### config.mk
export PLATFORM = asap7
export DESIGN_NAME = afu_tx_ab_arb
export DESIGN_NICKNAME = d
export VERILOG_FILES = /design/src/rtl/afu_tx_ab_arb.sv
export SDC_FILE = /design/constraint.sdc
export NUM_CORES = 1
export LEC_CHECK = 0
export BUFFER_PORTS_ARGS = -buffer_cell BUFx2_ASAP7_75t_R
export CORE_AREA = 2 2 59.8 60
export CORNER = WC
export CTS_CLUSTER_SIZE = 8
export DETAILED_ROUTE_END_ITERATION = 6
export DIE_AREA = 0 0 61.8 62
export GPL_TIMING_DRIVEN = 0
export PLACE_DENSITY = 0.37
export SYNTH_ARGS = -nofsm -noshare
export SYNTH_HDL_FRONTEND = slang
export SYNTH_SLANG_ARGS = --single-unit
### constraint.sdc
# times in ps, capacitances in fF
create_clock -name clk -period 495 [get_ports clk]
set_input_delay 24.75 -clock clk [delete_from_list [all_inputs] [get_ports clk]]
set_output_delay 24.75 -clock clk [all_outputs]
set_load 1 [all_outputs]
### src/rtl/afu_tx_ab_arb.sv
// afu_tx_ab_arb: merges two AFU TX AXI-stream sources (A, B) into a single
// stream toward the PF/VF mux. Arbitration happens per packet: a channel that
// wins a non-last first beat keeps the grant until its tlast beat is
// accepted, so packets are never interleaved. Ties in IDLE go to a 1-bit
// round-robin pointer that flips to the other channel after every packet.
// The merged stream goes through one registered output stage (latency 1) that
// can still move one beat per cycle while o_tready stays high.
module afu_tx_ab_arb #(
    parameter int DATA_W = 512,
    parameter int USER_W = 10
) (
    input  logic                  clk,
    input  logic                  rst,

    input  logic                  a_tvalid,
    output logic                  a_tready,
    input  logic [DATA_W-1:0]     a_tdata,
    input  logic [DATA_W/8-1:0]   a_tkeep,
    input  logic [USER_W-1:0]     a_tuser,
    input  logic                  a_tlast,

    input  logic                  b_tvalid,
    output logic                  b_tready,
    input  logic [DATA_W-1:0]     b_tdata,
    input  logic [DATA_W/8-1:0]   b_tkeep,
    input  logic [USER_W-1:0]     b_tuser,
    input  logic                  b_tlast,

    output logic                  o_tvalid,
    input  logic                  o_tready,
    output logic [DATA_W-1:0]     o_tdata,
    output logic [DATA_W/8-1:0]   o_tkeep,
    output logic [USER_W-1:0]     o_tuser,
    output logic                  o_tlast,
    output logic                  o_src,

    output logic [15:0]           pkt_cnt_a,
    output logic [15:0]           pkt_cnt_b
);

    localparam int KEEP_W = DATA_W / 8;

    // One stream beat; the payload passes through untouched.
    typedef struct packed {
        logic [DATA_W-1:0] data;
        logic [KEEP_W-1:0] keep;
        logic [USER_W-1:0] user;
        logic              last;
    } beat_t;

    typedef enum logic [1:0] {
        IDLE   = 2'd0,
        LOCK_A = 2'd1,
        LOCK_B = 2'd2
    } state_t;

    state_t      state_q, state_d;
    logic        prio_q,  prio_d;      // 0: A wins a tie, 1: B wins a tie
    logic        vld_q,   vld_d;       // output stage holds a beat
    beat_t       beat_q,  beat_d;
    logic        src_q,   src_d;
    logic [15:0] cnt_a_q, cnt_a_d;
    logic [15:0] cnt_b_q, cnt_b_d;

    beat_t a_beat, b_beat, sel_beat;
    logic  gnt_vld;                    // some channel owns the grant this cycle
    logic  gnt_b;                      // which one (0: A, 1: B)
    logic  sel_valid;
    logic  load;                       // output stage can take a new beat
    logic  accept;                     // granted beat is transferred this cycle

    assign a_beat = '{data: a_tdata, keep: a_tkeep, user: a_tuser, last: a_tlast};
    assign b_beat = '{data: b_tdata, keep: b_tkeep, user: b_tuser, last: b_tlast};

    // Grant selection: locked channel keeps the grant, otherwise pick among valids.
    always_comb begin
        gnt_vld = 1'b0;
        gnt_b   = 1'b0;
        unique case (state_q)
            IDLE: begin
                if (a_tvalid && b_tvalid) begin
                    gnt_vld = 1'b1;
                    gnt_b   = prio_q;
                end else if (a_tvalid) begin
                    gnt_vld = 1'b1;
                    gnt_b   = 1'b0;
                end else if (b_tvalid) begin
                    gnt_vld = 1'b1;
                    gnt_b   = 1'b1;
                end
            end
            LOCK_A: begin
                gnt_vld = 1'b1;
                gnt_b   = 1'b0;
            end
            LOCK_B: begin
                gnt_vld = 1'b1;
                gnt_b   = 1'b1;
            end
            default: begin
                gnt_vld = 1'b0;
                gnt_b   = 1'b0;
            end
        endcase
    end

    // A full output stage frees up in the same cycle it is drained.
    assign load      = ~vld_q | o_tready;
    assign sel_beat  = gnt_b ? b_beat : a_beat;
    assign sel_valid = gnt_b ? b_tvalid : a_tvalid;

    // Reset gates the handshake so nothing is taken while rst is high.
    assign a_tready = ~rst & gnt_vld & ~gnt_b & load;
    assign b_tready = ~rst & gnt_vld &  gnt_b & load;
    assign accept   = ~rst & gnt_vld & sel_valid & load;

    // Next state for the lock FSM, round-robin pointer and packet counters.
    always_comb begin
        state_d = state_q;
        prio_d  = prio_q;
        cnt_a_d = cnt_a_q;
        cnt_b_d = cnt_b_q;
        unique case (state_q)
            IDLE: begin
                // Single-beat packets never lock.
                if (accept && !sel_beat.last) begin
                    state_d = gnt_b ? LOCK_B : LOCK_A;
                end
            end
            LOCK_A, LOCK_B: begin
                if (accept && sel_beat.last) begin
                    state_d = IDLE;
                end
            end
            default: state_d = IDLE;
        endcase
        if (accept && sel_beat.last) begin
            prio_d = ~gnt_b;
            if (gnt_b) begin
                cnt_b_d = cnt_b_q + 16'd1;
            end else begin
                cnt_a_d = cnt_a_q + 16'd1;
            end
        end
    end

    // Output stage: load on accept, drop valid when drained with nothing new.
    always_comb begin
        vld_d  = vld_q;
        beat_d = beat_q;
        src_d  = src_q;
        if (accept) begin
            vld_d  = 1'b1;
            beat_d = sel_beat;
            src_d  = gnt_b;
        end else if (o_tready) begin
            vld_d  = 1'b0;
        end
    end

    // Control state: cleared by reset, which also abandons any lock.
    always_ff @(posedge clk) begin
        if (rst) begin
            state_q <= IDLE;
            prio_q  <= 1'b0;
            vld_q   <= 1'b0;
            cnt_a_q <= '0;
            cnt_b_q <= '0;
        end else begin
            state_q <= state_d;
            prio_q  <= prio_d;
            vld_q   <= vld_d;
            cnt_a_q <= cnt_a_d;
            cnt_b_q <= cnt_b_d;
        end
    end

    // Payload registers: meaningless while invalid, so no reset needed.
    always_ff @(posedge clk) begin
        beat_q <= beat_d;
        src_q  <= src_d;
    end

    assign o_tvalid  = vld_q & ~rst;
    assign o_tdata   = beat_q.data;
    assign o_tkeep   = beat_q.keep;
    assign o_tuser   = beat_q.user;
    assign o_tlast   = beat_q.last;
    assign o_src     = src_q;
    assign pkt_cnt_a = rst ? 16'd0 : cnt_a_q;
    assign pkt_cnt_b = rst ? 16'd0 : cnt_b_q;

endmodule

### asap7_excerpts/config.mk
# From asap7/config.mk (excerpt)
# The design's config.mk overrides what is set with ?=.
export DONT_USE_CELLS          = *x1p*_ASAP7* *xp*_ASAP7*
export DONT_USE_CELLS          += SDF* ICG*
export IO_PLACER_H             ?= M4
export IO_PLACER_V             ?= M5
export PLACE_DENSITY ?= 0.60
export MIN_ROUTING_LAYER       ?= M2
export MIN_CLK_ROUTING_LAYER   ?= M4
export MAX_ROUTING_LAYER       ?= M7
### asap7_excerpts/tech.lef
# From asap7/lef/asap7_tech_1x_201209.lef (excerpt)
LAYER M1
  TYPE ROUTING ;
  DIRECTION VERTICAL ;
  PITCH 0.036 ;
  WIDTH 0.018 ;
END M1
LAYER M2
  TYPE ROUTING ;
  DIRECTION HORIZONTAL ;
  WIDTH 0.018 ;
  PITCH 0.045 0.036 ;
END M2
LAYER M3
  TYPE ROUTING ;
  DIRECTION VERTICAL ;
  PITCH 0.036 ;
  WIDTH 0.018 ;
END M3
LAYER M4
  TYPE ROUTING ;
  DIRECTION HORIZONTAL ;
  PITCH 0.048 ;
  WIDTH 0.024 ;
END M4
LAYER M5
  TYPE ROUTING ;
  DIRECTION VERTICAL ;
  PITCH 0.048 ;
  WIDTH 0.024 ;
END M5
LAYER M6
  TYPE ROUTING ;
  DIRECTION HORIZONTAL ;
  PITCH 0.064 ;
  WIDTH 0.032 ;
END M6
LAYER M7
  TYPE ROUTING ;
  DIRECTION VERTICAL ;
  PITCH 0.064 ;
  WIDTH 0.032 ;
  TYPE ROUTING ;
  DIRECTION VERTICAL ;
END M7
# From asap7/lef/asap7sc7p5t_28_R_1x_220121a.lef (excerpt)
SITE asap7sc7p5t
  CLASS CORE ;
  SIZE 0.054 BY 0.270 ;
END asap7sc7p5t
### asap7_excerpts/setRC.tcl
# From asap7/setRC.tcl (excerpt)
# Resistance in kohm and capacitance in fF, per um of wire. Final timing uses extracted values instead.
set_layer_rc -layer M2 -resistance 4.62311E-02 -capacitance 1.84542E-01
set_layer_rc -layer M3 -resistance 3.63251E-02 -capacitance 1.53955E-01
set_layer_rc -layer M4 -resistance 2.03083E-02 -capacitance 1.89434E-01
set_layer_rc -layer M5 -resistance 1.93005E-02 -capacitance 1.71593E-01
set_layer_rc -layer M6 -resistance 1.18619E-02 -capacitance 1.76146E-01
set_layer_rc -layer M7 -resistance 1.25311E-02 -capacitance 1.47030E-01
set_wire_rc -signal -resistance 3.23151E-02 -capacitance 1.73323E-01
set_wire_rc -clock -resistance 5.13971E-02 -capacitance 1.44549E-01
### asap7_excerpts/cells.lib
/* An excerpt, not the whole library; the values are those that the flow read. It holds, for a
   selection of cell families, the type with the most total area after synthesis (run 1). It also
   covers part of the worst setup path after layout (run 1). Some of that path's arcs have their
   delay table, with only the index points near the path's slews and loads. Of an arc's conditions,
   only those that set its delay on the path are kept. The other tables are samples, cut to their
   first index points. Units and nominal conditions, the same in each file, are given once. Other
   cells, attributes and tables are omitted. */
/* asap7/lib/NLDM/asap7sc7p5t_AO_RVT_SS_nldm_211120.lib.gz */
library (asap7sc7p5t_AO_RVT_SS_nldm_211120) {
  delay_model : table_lookup;
  capacitive_load_unit (1,ff);
  leakage_power_unit : "1pW";
  time_unit : "1ps";
  voltage_unit : "1V";
  input_threshold_pct_fall : 50;
  input_threshold_pct_rise : 50;
  nom_temperature : 100;
  nom_voltage : 0.63;
  output_threshold_pct_fall : 50;
  output_threshold_pct_rise : 50;
  slew_lower_threshold_pct_fall : 10;
  slew_lower_threshold_pct_rise : 10;
  slew_upper_threshold_pct_fall : 90;
  slew_upper_threshold_pct_rise : 90;
  operating_conditions (PVT_0P63V_100C) {
    process : 1;
    temperature : 100;
    voltage : 0.63;
  }
  lu_table_template (delay_template_7x7_x1) {
    variable_1 : input_net_transition;
    variable_2 : total_output_net_capacitance;
  }
  cell (AOI21x1_ASAP7_75t_R) {
    area : 0.11664;
    leakage_power () {
      value : 1808.77;
    }
    pin (Y) {
      direction : output;
      function : "(!A1 * !B) + (!A2 * !B)";
    }
    pin (A1) {
      direction : input;
      capacitance : 1.02945;
    }
    pin (A2) {
      direction : input;
      capacitance : 0.885352;
    }
    pin (B) {
      direction : input;
      capacitance : 1.06635;
    }
  }
  cell (AOI22x1_ASAP7_75t_R) {
    area : 0.1458;
    pin (Y) {
      direction : output;
      function : "(!A1 * !B1) + (!A1 * !B2) + (!A2 * !B1) + (!A2 * !B2)";
      timing () {
        related_pin : "B2";
        timing_sense : negative_unate;
        timing_type : combinational;
        when : "(!A1 * !A2 * B1)";
        cell_fall (delay_template_7x7_x1) {
          index_1 ("10, 20");
          index_2 ("2.88, 5.76");
          values ( \
            "24.1039, 36.7503", \
            "27.4474, 40.0835" \
          );
        }
      }
    }
    pin (A1) {
      direction : input;
      capacitance : 0.987656;
    }
    pin (A2) {
      direction : input;
      capacitance : 1.12209;
    }
    pin (B1) {
      direction : input;
      capacitance : 0.901128;
    }
    pin (B2) {
      direction : input;
      capacitance : 1.03835;
    }
  }
}
/* asap7/lib/NLDM/asap7sc7p5t_INVBUF_RVT_SS_nldm_220122.lib.gz */
library (asap7sc7p5t_INVBUF_RVT_SS_nldm_211120) {
  lu_table_template (delay_template_7x7_x1) {
    variable_1 : input_net_transition;
    variable_2 : total_output_net_capacitance;
  }
  cell (BUFx6f_ASAP7_75t_R) {
    area : 0.1458;
    pin (Y) {
      direction : output;
      function : "A";
      timing () {
        related_pin : "A";
        timing_sense : positive_unate;
        timing_type : combinational;
        cell_fall (delay_template_7x7_x1) {
          index_1 ("20, 40, 80, 160");
          index_2 ("2.88, 5.76");
          values ( \
            "28.8082, 32.1925", \
            "35.6888, 39.0962", \
            "45.8207, 49.4843", \
            "59.1864, 63.2342" \
          );
        }
      }
    }
    pin (A) {
      direction : input;
      capacitance : 1.11924;
    }
  }
}
/* asap7/lib/NLDM/asap7sc7p5t_OA_RVT_SS_nldm_211120.lib.gz */
library (asap7sc7p5t_OA_RVT_SS_nldm_211120) {
  cell (OA211x2_ASAP7_75t_R) {
    area : 0.11664;
    leakage_power () {
      value : 2244.72;
    }
    pin (Y) {
      direction : output;
      function : "(A1 * B * C) + (A2 * B * C)";
    }
    pin (A1) {
      direction : input;
      capacitance : 0.452518;
    }
    pin (A2) {
      direction : input;
      capacitance : 0.481403;
    }
    pin (B) {
      direction : input;
      capacitance : 0.364942;
    }
    pin (C) {
      direction : input;
      capacitance : 0.375156;
    }
  }
}
/* asap7/lib/NLDM/asap7sc7p5t_SEQ_RVT_SS_nldm_220123.lib */
library (asap7sc7p5t_SEQ_RVT_SS_nldm_220123) {
  lu_table_template (delay_template_7x7) {
    variable_1 : input_net_transition;
    variable_2 : total_output_net_capacitance;
  }
  power_lut_template (passive_power_template_7x1) {
    variable_1 : input_transition_time;
  }
  cell (DFFHQNx1_ASAP7_75t_R) {
    area : 0.2916;
    leakage_power () {
      value : 3148.24;
    }
    pin (QN) {
      direction : output;
      function : "IQN";
      timing () {
        related_pin : "CLK";
        timing_sense : non_unate;
        timing_type : rising_edge;
        cell_rise (delay_template_7x7) {
          index_1 ("10, 20");
          index_2 ("0.72, 1.44");
          values ( \
            "70.7005, 78.3365", \
            "74.3807, 82.0118" \
          );
        }
      }
    }
    pin (CLK) {
      direction : input;
      capacitance : 0.446638;
      internal_power () {
        when : "(!D * !QN)";
        fall_power (passive_power_template_7x1) {
          index_1 ("5, 10");
          values ( \
            "0.451302, 0.449199" \
          );
        }
      }
    }
    pin (D) {
      direction : input;
      capacitance : 0.524726;
    }
    ff (IQN,IQNN) {
      clocked_on : "CLK";
      next_state : "!D";
    }
  }
}
/* asap7/lib/NLDM/asap7sc7p5t_SIMPLE_RVT_SS_nldm_211120.lib.gz */
library (asap7sc7p5t_SIMPLE_RVT_SS_nldm_211120) {
  lu_table_template (delay_template_7x7_x1) {
    variable_1 : input_net_transition;
    variable_2 : total_output_net_capacitance;
  }
  cell (AND2x2_ASAP7_75t_R) {
    area : 0.08748;
    pin (Y) {
      direction : output;
      function : "(A * B)";
      timing () {
        related_pin : "B";
        timing_sense : positive_unate;
        timing_type : combinational;
        cell_rise (delay_template_7x7_x1) {
          index_1 ("10, 20");
          index_2 ("1.44, 2.88");
          values ( \
            "29.6422, 35.3243", \
            "32.8624, 38.5289" \
          );
        }
      }
    }
    pin (A) {
      direction : input;
      capacitance : 0.447496;
    }
    pin (B) {
      direction : input;
      capacitance : 0.490388;
    }
  }
  cell (OR5x1_ASAP7_75t_R) {
    area : 0.11664;
    pin (Y) {
      direction : output;
      function : "(A) + (B) + (C) + (D) + (E)";
      timing () {
        related_pin : "E";
        timing_sense : positive_unate;
        timing_type : combinational;
        cell_fall (delay_template_7x7_x1) {
          index_1 ("5, 10, 20");
          index_2 ("0.72, 1.44");
          values ( \
            "70.6392, 77.7301", \
            "71.802, 78.8959", \
            "73.7134, 80.7947" \
          );
        }
      }
    }
    pin (A) {
      direction : input;
      capacitance : 0.483058;
    }
    pin (B) {
      direction : input;
      capacitance : 0.434739;
    }
    pin (C) {
      direction : input;
      capacitance : 0.433194;
    }
    pin (D) {
      direction : input;
      capacitance : 0.434474;
    }
    pin (E) {
      direction : input;
      capacitance : 0.47167;
    }
  }
}
* Word-level counts from Yosys, hierarchy flattened *
Cells that the tools add are included.

storage, ports and cells
  word-level logic and storage cells = 55
  flip-flop bits (word level) = 624
  output and inout bits = 623
  bits of input ports = 1179

cells by class
  add/sub/neg operators = 2
  reduce and logical (&&, ||, !) cells = 10
  bitwise logic cells = 12
  multiplexer cells = 17
  equal/unequal tests = 4

operators by type and width
  operator                                                                  number
  587-bit two-way mux                                                       1
  16-bit by 1-bit adder with 16-bit output (second input constant)          2
  16-bit two-way mux                                                        2
  1-bit AND                                                                 8
  1-bit two-way mux                                                         8
  2-bit two-way mux                                                         3
  2-bit AND reduction                                                       3
  1-bit case mux with 2 select lines                                        2
  2-bit case mux with 2 select lines                                        1
  1-bit logical AND                                                         3
  1-bit inverter                                                            3
  2-bit by 1-bit == test with 1-bit output (second input constant)          1
  2-bit == test (second input constant)                                     1
  2-bit zero test                                                           1
  2-bit by 1-bit inequality test with 1-bit output (second input constant)  1
  2-bit inequality test (second input constant)                             1
  2-bit nonzero test                                                        1
  2-bit OR reduction                                                        1
  1-bit zero test                                                           1
  1-bit OR                                                                  1

* Logic depth before layout (Yosys ltp) *
Gate-level depths: netlist (run 1).

  depth in word-level cells = 10
  mapped depth = 10
  mapped depth without buffers = 5

* Least setup slack after synthesis (run 1) *
No wires, ideal clock.

  path kind = register to register
  start = register cnt_a_q[2]
  end = register cnt_a_q[14]
  stages on the path, launching flop included = 8
  setup time = 26.8 ps
  required time = 468.2 ps
  period minus slack after synthesis = 469.4 ps
  arrival time = 442.5 ps
  path slack = 25.6 ps
  buffers on the path = 2
  path through = DFFHQNx1 OR4x1 OR4x1 OR5x1 BUFx6f OAI21x1 OA211x2 BUFx6f

on the way
  longest elaborated chain between the ends = 1

ends and longest elaborated chain
  item                                      line  RTL
  start: declaration                        62    logic [15:0] cnt_a_q, cnt_a_d;
  start signal: assignment                  173   cnt_a_q <= cnt_a_d;
  16-bit by 1-bit adder with 16-bit output  142   cnt_a_d = cnt_a_q + 16'd1;

No other way between the ends.
A chain may end at the register's enable or synchronous reset.

* Worst setup path after layout (run 1) *
  start = register state_q[0]
  end = register cnt_b_q[13]

on the way
  longest elaborated chain between the ends = 8
  elaborated cells between the ends (all ways) = 13
  those cells by class = eq/ne: 2; mux: 4; bitwise: 3; reduce/logical: 4

ends and longest elaborated chain
  item                                                                       line  RTL
  start: declaration                                                         57    state_t state_q, state_d;
  start signal: assignment                                                   170   state_q <= state_d;
  2-bit by 1-bit == test with 1-bit output or 2-bit == test (tied branches)  79    unique case (state_q)
  2-bit OR reduction (no line)                                               -
  1-bit case mux with 2 select lines                                         79
  1-bit AND (3 in a row)                                                     115   assign accept = ~rst & gnt_vld & sel_valid & load;
  1-bit logical AND                                                          137   if (accept && sel_beat.last) begin
  2-bit AND reduction (no line) *                                            -
  end signal: assignment                                                     174   cnt_b_q <= cnt_b_d;
  end: declaration                                                           63    logic [15:0] cnt_b_q, cnt_b_d;

Mark *: on every way between the ends. The rest lies on a longest branch, timed or not.

* Cells and area after synthesis (run 1), for the excerpt's cell types *
instances and area
  cell type         number  total area (um^2)
  DFFHQNx1          624     181.958
  OA211x2           592     69.051
  AOI21x1           587     68.468
  BUFx6f            16      2.333
  AND2x2            10      0.875
  OR5x1             3       0.350
  AOI22x1           2       0.292
  other types (23)  2174    137.081
  all cells         4008    460.407

* Slew, load and delay along the final worst setup path (run 1) *
Loads are pin plus wire capacitance. Wire resistance can move a delay away from a plain table lookup.

launch
  path kind = register to register
  clock arrival at the launching flip-flop = 157.3 ps

arcs
  cell type  pins       edges         input wire delay (ps)  slew at the input (ps)  fanout  output load (fF)  arc delay (ps)  output arrival (ps)
  DFFHQNx1   CLK -> QN  rise -> rise  0.0                    15.5                    1       1.13              77.1            234.4
  BUFx6f     A -> Y     rise -> rise  0.0                    33.9                    3       3.24              31.0            265.4
  BUFx6f     A -> Y     rise -> rise  0.5                    14.8                    3       2.75              24.0            290.0
  AOI22x1    B2 -> Y    rise -> fall  0.2                    12.9                    4       4.18              30.6            320.8
  BUFx3      A -> Y     fall -> fall  0.4                    51.9                    1       0.63              38.2            359.4
  OR4x2      A -> Y     fall -> fall  0.0                    11.4                    2       3.50              74.2            433.6
  BUFx6f     A -> Y     fall -> fall  1.3                    40.4                    1       2.49              35.1            470.0
  OR5x1      E -> Y     fall -> fall  1.1                    12.9                    1       0.76              72.7            543.8
  BUFx3      A -> Y     fall -> fall  0.1                    26.4                    6       4.86              39.4            583.2
  XOR2x2     A -> Y     fall -> rise  0.5                    24.6                    1       0.65              50.6            634.4
  AND2x2     B -> Y     rise -> rise  0.1                    15.7                    1       0.58              28.1            662.5

end of the path
  arrival time = 662.5 ps
  required time = 631.3 ps
  path slack = -31.2 ps

==> results of run 1 <==
## power groups by stage
stage / clock (W) / combinational, W / sequential (W)
after detailed placement: 0 / 0.00150 / 0.00182
after floorplan: 0 / 0.000704 / 0.00178
after CTS: 0.00205 / 0.00173 / 0.00179
final: 0.00203 / 0.00192 / 0.00179
after global placement: 0 / 0.00150 / 0.00182
after global routing: 0.00210 / 0.00204 / 0.00181
## how the worst max path moves through the flow
stage,from,end,slack (ps),cells past startpoint
finish,state_q[0],cnt_b_q[13],-31,10
global route,state_q[0],a_tready,-53,9
CTS,state_q[0],a_tready,-62,9
detailed placement,state_q[0],o_tdata[190],-118,9
global placement,state_q[0],o_tdata[190],-120,9
floorplan,cnt_a_q[2],cnt_a_q[14],26,7
## registers in the layout, indices dropped and copies added, names as in the netlist
| name | cells |
|---|---|
| state_q | 2 |
| o_tdata | 512 |
| prio_q | 1 |
| o_src | 1 |
| o_tuser | 10 |
| cnt_a_q | 16 |
| vld_q | 1 |
| cnt_b_q | 16 |
| o_tlast | 1 |
| o_tkeep | 64 |
## routing by layer
| layer | GRT usage | vias up | part of all wire |
|---|---|---|---|
| M5 | 0.05515 | 24 | 0.085 |
| M6 | 0.001399 | 8 | 0.00067 |
| M1 | - | 22210 | - |
| M3 | 0.1930 | 4733 | 0.45 |
| M7 | 0 | - | 0 |
| M4 | 0.06150 | 1401 | 0.13 |
| M2 | 0.1968 | 31690 | 0.34 |
## through the flow
stage	hold WS [ps]	cell area [sq um]	setup slack (ps)
after floorplan	46.01	460.4	25.64
after global placement	77.50	610.5	-119.8
after detailed placement	77.87	610.5	-118.4
after CTS	-107.5	768.0	-62.28
after global routing	-53.64	897.6	-53.08
final	-49.87	897.6	-31.21
## cells in the mapped netlist (7+ instances only)
master    count  area share
INVx1      1182        0.11
BUFx2       226       0.036
AND3x1       19      0.0036
AND2x2       10      0.0019
BUFx6f       16      0.0051
OR2x2         7      0.0013
AOI21x1     587        0.15
OR3x1        14      0.0027
BUFx3        29      0.0055
OR4x1        11      0.0024
DFFHQNx1    624        0.40
NAND2x1     598        0.11
OAI21x1      17      0.0043
OA211x2     592        0.15
BUFx4f       11      0.0028
NOR2x1       37      0.0070
## worst reg2reg max path: stages (launching register included)
cell      delay (ps)
DFFHQNx1          77
BUFx6f            31
BUFx6f            25
AOI22x1           31
BUFx3             39
OR4x2             74
BUFx6f            36
OR5x1             74
BUFx3             39
XOR2x2            51
AND2x2            28
## area by class of cell
| class | instances | area, sq um | area share |
|---|---|---|---|
| Timing Repair Buffer | 4788 | 357.0 | 0.3977 |
| Multi-Input combinational cell | 1920 | 212.9 | 0.2371 |
| Sequential cell | 624 | 182.0 | 0.2027 |
| Inverter | 1182 | 51.72 | 0.05761 |
| Clock buffer | 93 | 39.31 | 0.04379 |
| Buffer | 280 | 33.96 | 0.03783 |
| Tap cell | 644 | 18.78 | 0.02092 |
| Clock inverter | 5 | 2.027 | 0.002258 |
## layout by cell type (no fill, tap or decap), types with 7 or more instances in the layout
cell type     n
BUFx2      4809
INVx1      1181
DFFHQNx1    624
OA211x2     592
AOI21x1     587
NAND2x1     453
NAND2x2     145
BUFx3        85
BUFx24       83
BUFx12f      78
BUFx4f       52
BUFx6f       45
NOR2x1       37
AND3x1       19
OAI21x1      17
OR3x1        13
OR4x1         9
BUFx16f       9
AND2x2        8
OR2x2         7
## what timing repair did
action,in CTS,in global routing
hold buffers,1322,1591
gates resized for setup,372,255
setup endpoints to repair,613,596
cloned,11,16
endpoints found under the hold margin,599,594
setup buffers,33,16
pin swaps,129,116
## kinds of logic after synthesis
family,synth area share
AND/OR/NAND/NOR,0.1352
AO/OA/AOI/OAI,0.3061
XOR/XNOR,0.002090
buffers and inverters,0.1614
flip-flops,0.3952
==> impl_metrics.toml, run 1 <==
[sta]
final.setup.tns_ps = -2449
worstMarginPinSlew_ps = 134.0
worst_slew_margin_rel = 0.5813
skew_ps = 15.50
setup_ws_ps = -31.21
fin_crit_ps = 526.2
rsz0062_at_grt = "true"
finalMaxSlewViolations = 0
fin_crit_sh = 1.063
whs_ps = -49.87
hold_viol_final = 467
fmax_ghz = 1.900
setup_viol = 293

[critical_path]
crit_family = "simple AND/OR/NAND/NOR gates"
r2r_end = "cnt_b_q[13]"
slowest_stage = "DFFHQNx1"
crit_required_ps = 631
cp_common_cell = "BUFx6f"
r2r_start = "state_q[0]"
critPathLaunchType = "register"
crit_chain = "BUFx6f > BUFx6f > AOI22x1 > BUFx3 > OR4x2 > BUFx6f > OR5x1 > BUFx3 > XOR2x2 > AND2x2"
worstSetupPathType = "reg2reg"
reg2reg_slack_ps = -31
path_buf_inv = 5
r2r_cells = 10
path_max_fanout = 6
cp.arrival_ps = 663
end_kind = "register"
critPathMaxStageDelay_ps = 77

[synthesis]
yosysUniqueCellTypes = 30
synth_nets = 5187
synth-seq-cells = 624
async_flop_share = 0
ys.flop_type = "DFFHQNx1"
synth_warnings = 1
synth_area_sq_um = 460.4
synth_area_per_cell_sq_um = 0.1149
yosysSeqAreaShare = 0.3952
netlist_instances = 4008

[floorplan]
core_sq_um = 3335
die_height_microns = 62
dieWidth_microns = 61.80
fp-row-count = 214
dieArea_sq_um = 3832
start_util = 0.1380
ios = 1802

[pwr]
p_leak_nw = 10950
clockPowerShare = 0.353
pwr_density_cell_nw_per_um2 = 6389
ir_drop_mv = 3.264
swShare = 0.3057
seqPwrFrac = 0.312
power_frac_comb = 0.335
power_w = 0.005735
netSwitchingPower_w = 0.001754
power.internal_w = 0.003971

[clocking]
clk_latency_ps = 163
cts_sinks = 624
numCtsBuffers = 92
clock-root-buffer = "BUFx16f"
cts_tree = "built"
cts-htree-levels = 3
clk_pin_slew_ps = 16
clockBufferDepth = 4

[layout]
post-route-util = 0.2691
finalNonFillerCells = 9536
n_antenna_cell = 0
fillers = 15460
nets = 10070
drive_gt1_frac = 0.6677
syn2layout_area_growth_pct = 94.97

[drt]
drtIter0Drc = 711
drc_errors = 0
viasPerCell = 6.299
dr_wl_m4_mm = 4.550
antenna_left = 0
wl_m2_mm = 12.05
drt_first_pass_iters = 4
vias = 60060
wirelength_mm = 35.62
wl_per_cell_microns = 3.735
route.m3.wl_mm = 15.97

[min_path]
min_path_type = "in2reg"
min_to = "o_tdata[486]"
whs_path_depth = 4
hp-start = "b_tdata[486]"

[run_status]
status = "complete, but fails checks"
violations = "hold timing, setup timing"

[global_routing]
grtUsageTotal = 0.1027
grt_remaining_overflow = 0
grt_pass1_wl_mm = 43.09
grt_max_degree = 14
grt_pass1_vias = 47450

[place]
portBuffers = 1801
place.gp.congestion = 0.6499
place_inst = 6453
place_hpwl_mm = 29.91

[run]
cap_viol_max_count = 0
(Power assumes the default switching activity.)
==> run 2: changes to the inputs <==
ABC_AREA = 1   (was not set)
CORE_AREA = 2 2 59.7 59.9   (was 2 2 59.8 60)
CTS_BUF_LIST = BUFx8_ASAP7_75t_R BUFx16f_ASAP7_75t_R   (was not set)
CTS_CLUSTER_DIAMETER = 25   (was not set)
DIE_AREA = 0 0 61.7 61.9   (was 0 0 61.8 62)
==> impl_metrics.toml, run 2 <==
[run_status]
status = "complete, but fails checks"
violations = "setup timing"

[drt]
wl_per_cell_microns = 3.847
viasPerCell = 6.428
drtIter0Drc = 741
antenna_left = 0
route.m3.wl_mm = 15.02
wl_m2_mm = 13.05
wirelength_mm = 36.56
drc_errors = 0
dr_wl_m4_mm = 5.487
drt_first_pass_iters = 5
vias = 61090

[floorplan]
start_util = 0.1385
fp-row-count = 213
ios = 1802
core_sq_um = 3314
die_height_microns = 61.90
dieWidth_microns = 61.70
dieArea_sq_um = 3819

[min_path]
min_path_type = "in2reg"

[sta]
fmax_ghz = 1.864
skew_ps = 14.85
setup_viol = 551
fin_crit_sh = 1.084
whs_ps = 5.117
setup_ws_ps = -41.36
worst_slew_margin_rel = 0.6307
rsz0062_at_grt = "true"
fin_crit_ps = 536.4
finalMaxSlewViolations = 0
worstMarginPinSlew_ps = 118.2
hold_viol_final = 0

[critical_path]
path_max_fanout = 10
r2r_cells = 10
critPathMaxStageDelay_ps = 78
crit_required_ps = 615
r2r_start = "state_q[0]"
cp-startpoint = "state_q[0]"
slowest_stage = "DFFHQNx1"
reg2reg_slack_ps = -41
critPathLaunchType = "register"
cp_common_cell = "BUFx3"
r2r_end = "o_tdata[0]"
path_depth = 10
crit_path_end = "o_tdata[0]"
path_buf_inv = 5
crit_family = "buffers and inverters"
cp.arrival_ps = 656
worstSetupPathType = "reg2reg"
crit_chain = "BUFx6f > NAND2x2 > OAI21x1 > BUFx3 > BUFx3 > BUFx6f > BUFx3 > AND2x2 > AO21x1 > AO21x1"
end_kind = "register"

[synthesis]
synth_area_per_cell_sq_um = 0.1123
netlist_top_cells_count = "AND2x2, AO21x1, DFFHQNx1, INVx1, BUFx2"
synth_area_sq_um = 458.8
yosysTopAreaCellShare = 0.3966
synth-seq-cells = 624
ys.flop_type = "DFFHQNx1"
synth_fa_ha_area_frac = 0
synth_nets = 5264
async_flop_share = 0
synth_xor_xnor_area_share = 0.003845
yosysSeqAreaShare = 0.3966
synth-compound-area-share = 0.2387
synth_comb_area_leader = "simple AND/OR/NAND/NOR gates"
netlist_instances = 4085
synth_area_leaders = "DFFHQNx1, AND2x2, AO21x1, INVx1, BUFx2"
yosysUniqueCellTypes = 26
synthSimpleGateAreaFrac = 0.2545
synth_warnings = 1
synth_top_area_cell = "DFFHQNx1"

[clocking]
cts-htree-levels = 3
clk_pin_slew_ps = 15
numCtsBuffers = 92
clk_latency_ps = 145
clockBufferDepth = 4
clock-root-buffer = "BUFx16f"
cts_tree = "built"
cts_sinks = 624

[layout]
largest_register_ffs = 512
syn2layout_area_growth_pct = 88.46
post-route-util = 0.2609
nets = 10040
final_cell_mix = "BUFx2, AO21x1, AND2x2, DFFHQNx1, INVx1"
layout_commonest_cell = "BUFx2"
fillers = 14990
n_antenna_cell = 0
drive_gt1_frac = 0.7091
finalNonFillerCells = 9504
design_area_sq_um = 864.6

[global_routing]
grt_max_degree = 14
grt_remaining_overflow = 0
grtUsageTotal = 0.1042
grt_pass1_wl_mm = 43.47
grt_pass1_vias = 46700

[pwr]
p_leak_nw = 11470
pwr_density_cell_nw_per_um2 = 7657
ir_drop_mv = 3.198
power_w = 0.006620

[run]
cap_viol_max_count = 0

[place]
dpl_cell_area_sq_um = 608.7
place.gp.congestion = 0.6812
place_inst = 6526
portBuffers = 1800
place_hpwl_mm = 30.62
run 2: what timing repair did:
action                                   CTS  global route
endpoints found under the setup margin   625           622
resized for setup                        202           174
setup buffers                             20            11
gates cloned                               1            10
hold buffers                            1331          1508
pin swaps                                  7            10
hold endpoints to repair                 622           584
run 2: worst reg2reg max path: stages (launching register included):
cell	delay, ps
DFFHQNx1	78
BUFx6f	36
NAND2x2	18
OAI21x1	40
BUFx3	48
BUFx3	52
BUFx6f	56
BUFx3	60
AND2x2	40
AO21x1	43
AO21x1	41
run 2: worst min-delay path by stage:
stage,start,endpoint,slack [ps],cells past startpoint
6_report,b_tdata[294],o_tdata[294],5,5
5_1_grt,a_tdata[157],o_tdata[157],-1,5
4_1_cts,b_tdata[4],o_tdata[4],-61,4
3_5_place_dp,o_tlast,o_tlast,80,1
3_3_place_gp,o_tlast,o_tlast,78,1
2_1_floorplan,o_tready,vld_q,53,2
run 2: power breakdown:
part           internal (W)  switching [W]
clock network       0.00101       0.000577
logic               0.00158        0.00146
registers           0.00188       0.000100
total               0.00447        0.00214
run 2: layout make-up:
class                      count  area (sq um)  share of cell area
buffer                       271         31.00             0.03585
timing repair buffer        4681         343.9              0.3978
sequential                   624         182.0              0.2105
clock inverter                 5         1.502            0.001737
tap                          641         18.69             0.02162
multi-input combinational   2570         230.3              0.2664
clock buffer                  94         30.01             0.03470
inverter                     618         27.22             0.03148
run 2: kinds of logic after synthesis:
group	count (synthesis)
buffers and inverters	891
AOI/OAI and AO/OA	1237
xor gates and xnor gates	11
and+or+nand+nor	1322
DFF	624
run 2: through the flow:
step / worst slack, ps / TNS, ps
after floorplan: 24.11 / 0
after global placement: -308.7 / -141662
after detailed placement: -313.3 / -143907
after CTS: -49.93 / -13511
after global routing: -52.81 / -19213
final: -41.36 / -5733
run 2: routing by layer:
layer  vias to the layer above  track usage  part of all wire
M1                       22190            -                 -
M2                       31860       0.2086              0.36
M3                        5508       0.1795              0.41
M4                        1480      0.07784              0.15
M5                          46      0.05130             0.080
M6                          16     0.001755            0.0022
M7                           -            0           0.00011
